--- src/rtl/iob_cache_port_arbiter.sv ---
// ---------------------------------------------------------------------------
// iob_cache_port_arbiter
//
// Front-end arbiter that lets N_PORTS IOb-native requesters share the single
// IOb slave port of a cache. Requests are granted in round-robin
// (ARB_MODE = 0) or fixed-priority (ARB_MODE = 1, port 0 highest) order. A
// stalled or FIFO-blocked request locks the grant until it is accepted.
// Accepted reads push their port index into a tag FIFO so that each returning
// m_rvalid_i is steered to the requester that issued the read.
//
// Ports:
//   clk_i, rst_i, cke_i   clock, synchronous active-high reset, clock enable
//   s_*                   packed per-requester IOb slave ports (port p at
//                         [p*W +: W]); s_rdata_o is m_rdata_i replicated
//   m_*                   IOb master port towards the cache
//   pending_o             number of reads accepted but not yet returned
//   err_o                 sticky: rvalid arrived with no outstanding read
// ---------------------------------------------------------------------------
module iob_cache_port_arbiter #(
    parameter int N_PORTS  = 4,
    parameter int ADDR_W   = 30,
    parameter int DATA_W   = 32,
    parameter int OUTST_W  = 2,
    parameter int ARB_MODE = 0,
    parameter int PORT_W   = (N_PORTS > 1) ? $clog2(N_PORTS) : 1
) (
    input  logic                               clk_i,
    input  logic                               rst_i,
    input  logic                               cke_i,
    input  logic [N_PORTS-1:0]                 s_avalid_i,
    input  logic [N_PORTS*ADDR_W-1:0]          s_addr_i,
    input  logic [N_PORTS*DATA_W-1:0]          s_wdata_i,
    input  logic [N_PORTS*(DATA_W/8)-1:0]      s_wstrb_i,
    output logic [N_PORTS-1:0]                 s_ready_o,
    output logic [N_PORTS-1:0]                 s_rvalid_o,
    output logic [N_PORTS*DATA_W-1:0]          s_rdata_o,
    output logic                               m_avalid_o,
    output logic [ADDR_W-1:0]                  m_addr_o,
    output logic [DATA_W-1:0]                  m_wdata_o,
    output logic [DATA_W/8-1:0]                m_wstrb_o,
    input  logic                               m_ready_i,
    input  logic                               m_rvalid_i,
    input  logic [DATA_W-1:0]                  m_rdata_i,
    output logic [OUTST_W:0]                   pending_o,
    output logic                               err_o
);

    localparam int STRB_W = DATA_W / 8;
    localparam int DEPTH  = 2 ** OUTST_W;

    logic                lock_q, lock_d;
    logic [PORT_W-1:0]   lock_port_q, lock_port_d;
    logic [PORT_W-1:0]   rr_ptr_q, rr_ptr_d;
    logic [OUTST_W-1:0]  wr_ptr_q, wr_ptr_d;
    logic [OUTST_W-1:0]  rd_ptr_q, rd_ptr_d;
    logic [OUTST_W:0]    count_q, count_d;
    logic                err_q, err_d;
    logic [PORT_W-1:0]   fifo_mem_q [DEPTH];
    logic [PORT_W-1:0]   fifo_mem_d [DEPTH];

    logic [PORT_W-1:0]   grant;
    logic                found;
    int                  idx;
    logic                gnt_avalid;
    logic                gnt_is_read;
    logic                fifo_full;
    logic                fifo_empty;
    logic                rd_block;
    logic                accept;
    logic                push;
    logic                pop;

    // Grant search. Round-robin starts at the pointer, fixed priority at 0;
    // a locked request overrides both so a stalled port keeps its grant.
    always_comb begin
        // NOTE: every always_comb output gets a default first so no path can infer a latch.
        grant = rr_ptr_q;
        found = 1'b0;
        idx   = 0;
        if (lock_q) begin
            grant = lock_port_q;
        end else begin
            for (int i = 0; i < N_PORTS; i++) begin
                idx = ((ARB_MODE == 0) ? int'(rr_ptr_q) : 0) + i;
                if (idx >= N_PORTS) idx = idx - N_PORTS;
                if (!found && s_avalid_i[PORT_W'(idx)]) begin
                    grant = PORT_W'(idx);
                    found = 1'b1;
                end
            end
        end
    end

    assign gnt_avalid  = s_avalid_i[grant];
    assign m_addr_o    = s_addr_i[int'(grant)*ADDR_W +: ADDR_W];
    assign m_wdata_o   = s_wdata_i[int'(grant)*DATA_W +: DATA_W];
    assign m_wstrb_o   = s_wstrb_i[int'(grant)*STRB_W +: STRB_W];
    assign gnt_is_read = (m_wstrb_o == '0);

    // Full check ignores a same-cycle pop: a blocked read waits one extra cycle.
    assign fifo_full  = (count_q == (OUTST_W+1)'(DEPTH));
    assign fifo_empty = (count_q == '0);
    assign rd_block   = gnt_is_read & fifo_full;

    assign m_avalid_o = gnt_avalid & cke_i & ~rd_block;
    assign accept     = m_avalid_o & m_ready_i;
    assign push       = accept & gnt_is_read;
    assign pop        = cke_i & m_rvalid_i & ~fifo_empty;

    assign s_rdata_o  = {N_PORTS{m_rdata_i}};
    assign pending_o  = count_q;
    assign err_o      = err_q;

    always_comb begin
        s_ready_o  = '0;
        s_rvalid_o = '0;
        s_ready_o[grant]                = accept;
        s_rvalid_o[fifo_mem_q[rd_ptr_q]] = pop;
    end

    // Next-state logic; with cke_i low every _d equals its _q.
    always_comb begin
        lock_d      = lock_q;
        lock_port_d = lock_port_q;
        rr_ptr_d    = rr_ptr_q;
        wr_ptr_d    = wr_ptr_q;
        rd_ptr_d    = rd_ptr_q;
        count_d     = count_q;
        err_d       = err_q;
        fifo_mem_d  = fifo_mem_q;

        if (cke_i) begin
            // Requested but not accepted (cache stall or FIFO block): lock.
            if (accept) begin
                lock_d = 1'b0;
            end else if (gnt_avalid) begin
                lock_d      = 1'b1;
                lock_port_d = grant;
            end

            if (accept && (ARB_MODE == 0)) begin
                rr_ptr_d = (int'(grant) == N_PORTS - 1) ? '0 : grant + 1'b1;
            end

            if (push) begin
                fifo_mem_d[wr_ptr_q] = grant;
                wr_ptr_d             = wr_ptr_q + 1'b1;
            end
            if (pop) begin
                rd_ptr_d = rd_ptr_q + 1'b1;
            end
            if (push && !pop) begin
                count_d = count_q + 1'b1;
            end else if (pop && !push) begin
                count_d = count_q - 1'b1;
            end

            if (m_rvalid_i && fifo_empty) begin
                err_d = 1'b1;
            end
        end
    end

    // NOTE: state flops use non-blocking assignments so all registers update together at the edge.
    always_ff @(posedge clk_i) begin
        if (rst_i) begin
            lock_q      <= 1'b0;
            lock_port_q <= '0;
            rr_ptr_q    <= '0;
            wr_ptr_q    <= '0;
            rd_ptr_q    <= '0;
            count_q     <= '0;
            err_q       <= 1'b0;
        end else begin
            lock_q      <= lock_d;
            lock_port_q <= lock_port_d;
            rr_ptr_q    <= rr_ptr_d;
            wr_ptr_q    <= wr_ptr_d;
            rd_ptr_q    <= rd_ptr_d;
            count_q     <= count_d;
            err_q       <= err_d;
        end
    end

    // NOTE: tag storage is not reset; the occupancy count alone decides which entries are live.
    always_ff @(posedge clk_i) begin
        fifo_mem_q <= fifo_mem_d;
    end

endmodule

--- config.mk ---
export PLATFORM = asap7
export DESIGN_NAME = iob_cache_port_arbiter
export DESIGN_NICKNAME = d
export VERILOG_FILES = /design/src/rtl/iob_cache_port_arbiter.sv
export SDC_FILE = /design/constraint.sdc
export NUM_CORES = 1
export LEC_CHECK = 0
export ABC_AREA = 1
export BUFFER_PORTS_ARGS = -buffer_cell BUFx2_ASAP7_75t_R
export CORE_AREA = 1 1 16.5 16.7
export CORNER = WC
export CTS_CLUSTER_SIZE = 10
export DETAILED_ROUTE_END_ITERATION = 8
export DIE_AREA = 0 0 17.5 17.7
export GPL_TIMING_DRIVEN = 0
export RECOVER_POWER = 25
export SLEW_MARGIN = 10
export SYNTH_ARGS = -nofsm -noshare
export SYNTH_HDL_FRONTEND = slang
export SYNTH_SLANG_ARGS = --single-unit
--- constraint.sdc ---
# times in ps, capacitances in fF
create_clock -name clk_i -period 960 [get_ports clk_i]
set_input_delay 0 -clock clk_i [delete_from_list [all_inputs] [get_ports clk_i]]
set_output_delay 0 -clock clk_i [all_outputs]
set_load 2 [all_outputs]
==> impl_metrics.yaml, run 1 <==
sta:
  max_slew.worst_pin.slew_ps: 183
  min_period_over_period_pct: 93.6
  worst_slack_ps: 61.0
  post-route-min-period_ps: 899
  fin_skew_ps: 5.07
  slew_headroom_pct: 42.8
  setup_viol: 0
  final_max_slew_viol_count: 0
  max_freq_mhz: 1110
  rsz0062_at_grt: "false"
  final_hold_viol_count: 0
critical_path:
  crit_family: "simple AND/OR/NAND/NOR gates"
  critPathMaxStageDelay_ps: 86
  arrival_ps: 958
  cp_num_buf_inv: 5
  cp_slowest_cell: "DFFHQNx1"
  path_max_fanout: 9
  cp-start-kind: "flip-flop"
  endpoint_kind: "flip-flop"
  critPathRequiredTime_ps: 1019
  setup.worst_path.class: "flip-flop to flip-flop"
  cpMostUsedCell: "NOR2x1"
  crit_chain: "BUFx6f > INVx1 > OAI21x1 > NAND2x2 > NOR2x2 > NAND2x2 > OA21x2 > INVx1 > OAI21x1 > BUFx6f > AOI21x1 > NOR2x1 > NAND2x1 > NOR2x1 > AOI21x1 > NAND3x2 > NOR2x1 > FAx1 > INVx1 > AOI21x1 > NOR3x1 > NOR2x1"
floorplanning:
  boundaryPins: 512
  start_util_pct: 24.3
  rows: 57
  die_h_um: 17.7
  die-area_um2: 310
  die_w_um: 17.5
  core-area_um2: 238
final_layout:
  n_fill_cell: 1303
  antennaDiodeCount: 0
  finish.utilization_pct: 40.9
  design_area_um2: 97.2
  final_cell_count_no_fill: 1141
  layout.nets: 1334
  drive_above_1_share_pct: 67.8
  syn2layout_area_growth_pct: 68.0
yosys:
  synth.avg_cell_area_um2: 0.108
  syn_area_um2: 57.9
  ys_types: 32
  synth-seq-cells: 21
  dominantRegCellSynth: "DFFHQNx1"
  synth_warnings: 1
  netlist_instances: 535
  synth_fp_nets: 841
  ys_seq_area_share_pct: 10.6
  async_reset_ff_share_pct: 0
placement:
  dp.cells: 1127
  dpl_cell_area_um2: 96.0
  gp_congestion: 0.580
  hpwl_mm: 2.89
  portBuffers: 478
  place_worst_setup_slack_ps: -6.75
job:
  drv_cap: 0
min_path:
  hold_path_class: "input port to flip-flop"
clock_tree:
  clk_latency_ps: 75
  cts_buffers: 3
  ctsResizeCount: 0
  ctsLongestPathBuffers: 2
  h-tree-depth: 1
  clk_pin_slew_ps: 36
  cts_tree: "built"
  clockRootBuffer: "BUFx4"
  clkSinkCount: 21
detailed_routing:
  wl_per_cell_um: 2.78
  routed_wl_mm: 3.17
  drc_errors: 0
  via_count: 7456
  drtIter0Drc: 181
  drt-pass1-iter-count: 3
  via_per_inst: 6.53
  drtAntennaViolNets: 0
grt:
  overflow: 0
  grt_pass1_vias: 6778
  grt_pass1_wl_mm: 4.34
  grt_use_total_pct: 11.6
  grt_start_max_net_pins: 12
status:
  outcome: "complete, no violations"
routing by layer:
metal,vias to the layer above,wire length (µm),track usage (%)
M1,2803,-,-
M2,3603,1040,23.6
M3,764,1060,16.7
M4,286,759,12.2
M5,0,312,6.36
M6,0,0,0
M7,-,0,0
cells in the mapped netlist (all sizes together), types with 3 or more instances:
master | instances | area share, %
NOR3 | 5 | 1.4
NAND2 | 38 | 6.4
DFFHQN | 21 | 11
OAI21 | 25 | 5.0
AOI21 | 22 | 4.4
AND2 | 9 | 1.5
INV | 40 | 3.1
BUF | 160 | 21
AO22 | 62 | 14
AND3 | 14 | 2.1
OA21 | 8 | 1.4
AO21 | 14 | 2.1
NOR2 | 33 | 5.8
NAND3 | 11 | 3.3
AO221 | 62 | 16
OA211 | 3 | 0.60
tightest hold or removal path, stage by stage:
cell and delay (ps):
BUFx2 19, BUFx2 26, BUFx2 26, AO21x1 22, AOI21x1 12
placed cells by master, fill, tap and decap left out, drive strengths merged:
master	count
NAND2	38
NAND3	11
OR3	1
AND3	14
AND2	9
INV	40
NOR3	5
FA	1
DFFHQN	21
OAI21	25
XNOR2	1
XOR2	2
BUF	652
AO221	62
AND4	1
AO22	62
OA211	3
OR2	2
AOI21	22
NOR2	33
AO21	14
OA21	8
cell type report:
type	count	area, µm²	share of cell area [%]
clock buffers	4	0.379	0.390
well taps	114	3.32	3.42
plain buffers	160	12.0	12.4
inverters	40	1.81	1.86
flip-flops and latches	21	6.12	6.30
multi-input cells	314	37.9	39.0
repair buffers	488	35.6	36.7
cell families (layout without fill, tap and decap cells):
logic type / after synthesis / after routing / synth area share [%]
AO/OA/AOI/OAI: 196 / 196 / 43.3
XOR/XNOR: 3 / 3 / 0.832
AND/OR/NAND/NOR: 114 / 114 / 21.0
buffers and inverters: 200 / 692 / 23.9
flip-flops: 21 / 21 / 10.6
adder cells (fa/ha/maj): 1 / 1 / 0.353
through the flow:
step	setup TNS [ps]	hold slack, ps
2_1_floorplan	0	13.2
3_3_place_gp	-3.73	44.5
3_5_place_dp	-6.75	44.9
4_1_cts	0	6.30
5_1_grt	0	5.99
6_report	0	5.31
state kept, by name (all words and copies together) (netlist names):
name / flops
err_o: 1
fifo_mem_q: 8
lock_q: 1
lock_port_q: 2
rr_ptr_q: 2
wr_ptr_q: 2
pending_o: 3
rd_ptr_q: 2
worst paths after layout:
check	slack [ps]	startpoint	cells past startpoint	end
worst max-delay path	61	rr_ptr_q[1]$_SDFFE_PP0P_	22	pending_o[2]$_SDFFE_PP0P_
worst min-delay path	5	rst_i	5	lock_port_q[1]$_SDFFE_PP0P_
worst max register to register	61	rr_ptr_q[1]$_SDFFE_PP0P_	22	pending_o[2]$_SDFFE_PP0P_
worst min register to register	98	fifo_mem_q[1]$_DFFE_PP_	2	fifo_mem_q[1]$_DFFE_PP_
timing repair:
item,CTS,global route
pin swaps,1,1
endpoints found under the hold margin,3,0
gates cloned,0,0
hold buffers,4,0
setup buffers,2,4
setup endpoints to repair,1,2
Power of run 1 is not shown: default switching activity piles up to over one toggle a cycle in this logic, so the estimate is an artifact.
==> run 2: changes to the inputs <==
- CELL_PAD_IN_SITES_DETAIL_PLACEMENT: not set -> 1
- CELL_PAD_IN_SITES_GLOBAL_PLACEMENT: not set -> 1
- CORE_AREA: 1 1 16.5 16.7 -> not set
- CORE_ASPECT_RATIO: not set -> 0.75
- CORE_UTILIZATION: not set -> 24
- DIE_AREA: 0 0 17.5 17.7 -> not set
- PLACE_DENSITY: not set -> 0.87
==> run 2 against run 1 <==
  * Final cell count shrank 1.1%
  * Flip-flop and latch count stayed put
  * First-iteration DRC count is 36% lower
  * Final area is 0.12% higher
  * Wire length is 2.3% higher
  * Clock skew down 0.47 ps
  * Maximum frequency shrank 2.0%
  * Sequential share of layout area about the same
  * Critical path depth unchanged
  * Clock-buffer cell count stayed put
==> impl_metrics.yaml, run 2 (synthesized netlist as in run 1, its figures left out) <==
status:
  outcome: "complete, no violations"
floorplanning:
  core-area_um2: 236
  boundaryPins: 512
  die_h_um: 15.4
  rows: 49
  die_w_um: 19.9
  start_util_pct: 24.5
  die-area_um2: 308
final_layout:
  largest_reg_flops: 8
  most-common-layout-cells: "BUFx2, AO22x1, AO221x1, INVx1, NAND2x1"
  layout.nets: 1337
  drive_above_1_share_pct: 67.9
  syn2layout_area_growth_pct: 68.2
  top_register: "fifo_mem_q"
  mostFrequentLayoutCell: "BUFx2"
  antennaDiodeCount: 0
grt:
  grt_pass1_wl_mm: 4.53
  grt_busiest_layer: "M2"
  grt_use_total_pct: 12.0
  overflow: 0
  globalRoutem3Util_pct: 21.5
  m2_usage_pct: 21.7
  grt.m4_usage_pct: 7.73
  grt_pass1_vias: 7522
  grt_start_max_net_pins: 14
critical_path:
  cp-start-kind: "flip-flop"
  critPathMaxStageDelay_ps: 87
  critPathRequiredTime_ps: 1018
  path_depth: 22
  reg2reg_from: "rr_ptr_q[1]$_SDFFE_PP0P_"
  r2r_cells: 22
  setup.worst_path.class: "flip-flop to flip-flop"
  arrival_ps: 975
  startpoint: "rr_ptr_q[1]$_SDFFE_PP0P_"
  endpoint_kind: "flip-flop"
  cpMostUsedCell: "NOR2x1"
  cp_num_buf_inv: 5
  path_max_fanout: 9
  cp_slowest_cell: "DFFHQNx1"
  crit_chain: "BUFx6f > INVx1 > OAI21x1 > NAND2x2 > NOR2x2 > NAND2x2 > OA21x2 > INVx1 > OAI21x1 > BUFx6f > AOI21x1 > NOR2x1 > NAND2x1 > NOR2x1 > AOI21x1 > NAND3x2 > NOR2x1 > FAx1 > INVx1 > AOI21x1 > NOR3x1 > NOR2x1"
  crit_family: "simple AND/OR/NAND/NOR gates"
detailed_routing:
  wl_per_cell_um: 2.87
  wl_m2_um: 950
  via_count: 7641
  drtIter0Drc: 116
  drt-pass1-iter-count: 5
  m4_length_um: 567
  drc_errors: 0
  routed_wl_mm: 3.24
  drtAntennaViolNets: 0
  via_per_inst: 6.77
  routed-wl-m3_mm: 1.29
sta:
  max_freq_mhz: 1090
  setup_viol: 0
  fin_skew_ps: 4.60
  post-route-min-period_ps: 917
  rsz0062_at_grt: "false"
  min_period_over_period_pct: 95.5
  final_max_slew_viol_count: 0
  final.hold.worst_slack_ps: 3.10
  slew_headroom_pct: 42.3
  max_slew.worst_pin.slew_ps: 185
  final_hold_viol_count: 0
clock_tree:
  clk_pin_slew_ps: 40
  h-tree-depth: 1
  clkSinkCount: 21
  clockRootBuffer: "BUFx4"
  ctsLongestPathBuffers: 2
  ctsResizeCount: 0
  clk_latency_ps: 78
  cts_buffers: 3
  cts_tree: "built"
placement:
  gp_congestion: 0.599
  portBuffers: 478
  hpwl_mm: 2.88
job:
  drv_cap: 0
min_path:
  hold_path_class: "input port to flip-flop"
  worstHoldStart: "rst_i"
  hold_depth: 5
run 2: final timing paths:
path	endpoint	slack [ps]
setup reg to reg	pending_o[2]$_SDFFE_PP0P_	43
hold / removal	lock_port_q[0]$_SDFFE_PP0P_	3
setup / recovery	pending_o[2]$_SDFFE_PP0P_	43
hold reg to reg	fifo_mem_q[1]$_DFFE_PP_	98
run 2: layout make-up:
cell class	instances	area, µm²
buffer	160	12.0
clock buffer	4	0.744
fill	1809	139
inverter	40	1.81
multi-input combinational	314	37.9
sequential	21	6.12
tap	98	2.86
timing repair buffer	491	35.9
run 2: through the flow:
| stage | setup TNS (ps) | cell area, µm² | utilization (%) | setup slack [ps] | cells |
|---|---|---|---|---|---|
| 2_1_floorplan | 0 | 57.9 | - | 81.8 | 535 |
| 3_3_place_gp | -7.37 | 95.6 | 40.4 | -7.37 | 1111 |
| 3_5_place_dp | -19.0 | 95.6 | 40.4 | -19.0 | 1111 |
| 4_1_cts | 0 | 97.0 | 41.0 | 7.29 | 1124 |
| 5_1_grt | 0 | 97.3 | 41.2 | 3.48 | 1128 |
| 6_report | 0 | 97.3 | 41.2 | 42.9 | 1128 |
run 2: repair_timing:
action | CTS | global route
setup endpoints to repair | 1 | 2
pin swaps | 1 | 2
hold endpoints to repair | 3 | 0
gates cloned | 0 | 0
hold buffers | 5 | 0
setup buffers | 4 | 4
run 2: routing by layer:
| layer | up-vias | share of wire (%) |
|---|---|---|
| M7 | - | 0 |
| M6 | 2 | 0.43 |
| M5 | 14 | 13 |
| M4 | 328 | 17 |
| M3 | 791 | 40 |
| M2 | 3697 | 29 |
| M1 | 2809 | - |
run 2: worst register-to-register path, stage delays in order, from the launching register on:
cell and delay (ps):
DFFHQNx1 87, BUFx6f 42, INVx1 54, OAI21x1 45, NAND2x2 42, NOR2x2 29
NAND2x2 25, OA21x2 40, INVx1 16, OAI21x1 39, BUFx6f 44, AOI21x1 19
NOR2x1 27, NAND2x1 20, NOR2x1 47, AOI21x1 63, NAND3x2 55, NOR2x1 33
FAx1 52, INVx1 30, AOI21x1 34, NOR3x1 33, NOR2x1 20
Power of run 2 is left out for the same reason.
==> run 3: changes to the inputs <==
- CTS_CLUSTER_DIAMETER: not set -> 8
- PLACE_DENSITY: 0.87 -> not set
- PLACE_DENSITY_LB_ADDON: not set -> 0.2
==> run 3 against run 2 <==
  * The run now ends with negative hold slack unresolved
  * Utilization increased by 0.062 points
  * Register-to-register slack better by 25 ps
  * Final cell count hardly changed
  * Maximum frequency increased by 2.8%
  * Flip-flop and latch count is the same
  * Largest cell class unchanged
==> impl_metrics.yaml, run 3 (synthesized netlist as in run 1, its figures left out) <==
sta:
  max_freq_mhz: 1120
  max_slew.worst_pin.slew_ps: 186
  post-route-min-period_ps: 892
  final.setup.tns_ps: 0
  final_max_slew_viol_count: 0
  slew_headroom_pct: 41.9
  final.hold.worst_slack_ps: -1.21
  min_period_over_period_pct: 92.9
  rsz0062_at_grt: "false"
  fin_skew_ps: 5.38
  setup_viol: 0
  final_hold_viol_count: 1
critical_path:
  cpMostUsedCell: "NOR2x1"
  arrival_ps: 949
  critPathRequiredTime_ps: 1018
  cp-start-kind: "flip-flop"
  setup.worst_path.class: "flip-flop to flip-flop"
  crit_chain: "BUFx6f > XOR2x2 > OAI21x1 > NAND2x2 > NOR2x2 > NAND2x2 > OA21x2 > INVx1 > OAI21x1 > BUFx6f > AOI21x1 > NOR2x1 > NAND2x1 > NOR2x1 > AOI21x1 > NAND3x2 > NOR2x1 > FAx1 > INVx1 > AOI21x1 > NOR3x1 > NOR2x1"
  cp_slowest_cell: "DFFHQNx1"
  path_max_fanout: 9
  crit_family: "simple AND/OR/NAND/NOR gates"
  endpoint_kind: "flip-flop"
  r2r_slack_ps: 68
  cp_num_buf_inv: 4
  critPathMaxStageDelay_ps: 87
job:
  drv_cap: 0
detailed_routing:
  wl_per_cell_um: 2.87
  via_count: 7533
  drtAntennaViolNets: 0
  drt-pass1-iter-count: 4
  via_per_inst: 6.67
  drc_errors: 0
  drtIter0Drc: 119
  routed_wl_mm: 3.24
status:
  violations: "negative hold slack"
  outcome: "complete, but fails checks"
placement:
  hpwl_mm: 2.93
  portBuffers: 478
  gp_congestion: 0.597
floorplanning:
  die-area_um2: 308
  core-area_um2: 236
  rows: 49
  die_h_um: 15.4
  start_util_pct: 24.5
  boundaryPins: 512
  die_w_um: 19.9
final_layout:
  antennaDiodeCount: 0
  n_fill_cell: 1789
  top_register: "fifo_mem_q"
  ff_latch_area_um2: 6.12
  most-common-layout-cells: "BUFx2, AO22x1, AO221x1, INVx1, NAND2x1"
  mostFrequentLayoutCell: "BUFx2"
  largest_reg_flops: 8
  layout.nets: 1338
  multiInputGateArea_um2: 37.9
  syn2layout_area_growth_pct: 68.5
  drive_above_1_share_pct: 67.9
clock_tree:
  cts_tree: "built"
  ctsLongestPathBuffers: 2
  ctsResizeCount: 0
  clk_latency_ps: 78
  cts_buffers: 3
  clockRootBuffer: "BUFx4"
  h-tree-depth: 1
  clk_pin_slew_ps: 41
  clkSinkCount: 21
grt:
  grt_start_max_net_pins: 14
  grt_use_total_pct: 12.1
  grt_pass1_wl_mm: 4.52
  grt_pass1_vias: 7323
  overflow: 0
min_path:
  hold_path_class: "input port to flip-flop"
run 3: cell count changes in the layout (fill, tap and decap cells not counted), sizes merged:
cell and change:
BUF +1
run 3: stage by stage:
| stage | cell area (µm²) | instances | hold WS (ps) | utilization [%] | worst slack, ps |
|---|---|---|---|---|---|
| global placement | 95.6 | 1111 | 42.1 | 40.4 | -17.8 |
| CTS | 97.0 | 1123 | 0.575 | 41.0 | 7.76 |
| detailed placement | 95.6 | 1111 | 42.2 | 40.4 | -28.2 |
| finish | 97.5 | 1129 | -1.21 | 41.2 | 68.2 |
| global route | 97.5 | 1129 | 3.61 | 41.2 | 22.0 |
| floorplan | 57.9 | 535 | 13.2 | - | 81.8 |
run 3: final cells by class:
| cell class | count | share of cell area (%) |
|---|---|---|
| multi-input combinational | 314 | 38.9 |
| timing repair buffer | 492 | 36.9 |
| buffer | 160 | 12.3 |
| sequential | 21 | 6.28 |
| tap | 98 | 2.93 |
| inverter | 40 | 1.85 |
| clock buffer | 4 | 0.763 |
run 3: final timing paths:
path              cells past startpoint                     endpoint                     start
hold reg to reg                       2      fifo_mem_q[5]$_DFFE_PP_   fifo_mem_q[5]$_DFFE_PP_
setup / recovery                     22    pending_o[2]$_SDFFE_PP0P_  rr_ptr_q[1]$_SDFFE_PP0P_
hold / removal                        5  lock_port_q[1]$_SDFFE_PP0P_                     rst_i
setup reg to reg                     22    pending_o[2]$_SDFFE_PP0P_  rr_ptr_q[1]$_SDFFE_PP0P_
run 3: what timing repair did:
| action | CTS | global route |
|---|---|---|
| setup buffers | 4 | 6 |
| hold buffers | 4 | 0 |
| pin swaps | 1 | 3 |
| cloned | 0 | 0 |
| endpoints found under the setup margin | 1 | 2 |
| endpoints found under the hold margin | 3 | 0 |
run 3: worst min-delay path, stage by stage:
cell,delay (ps)
BUFx2,19
BUFx2,25
BUFx2,25
AO21x1,21
AOI21x1,12
run 3: metal layers:
| layer | GRT usage, % | routed length (µm) |
|---|---|---|
| M4 | 8.34 | 539 |
| M3 | 21.8 | 1300 |
| M7 | 0 | 0 |
| M5 | 9.30 | 434 |
| M6 | 0 | 0 |
| M2 | 20.7 | 968 |
Power of run 3 is left out for the same reason.
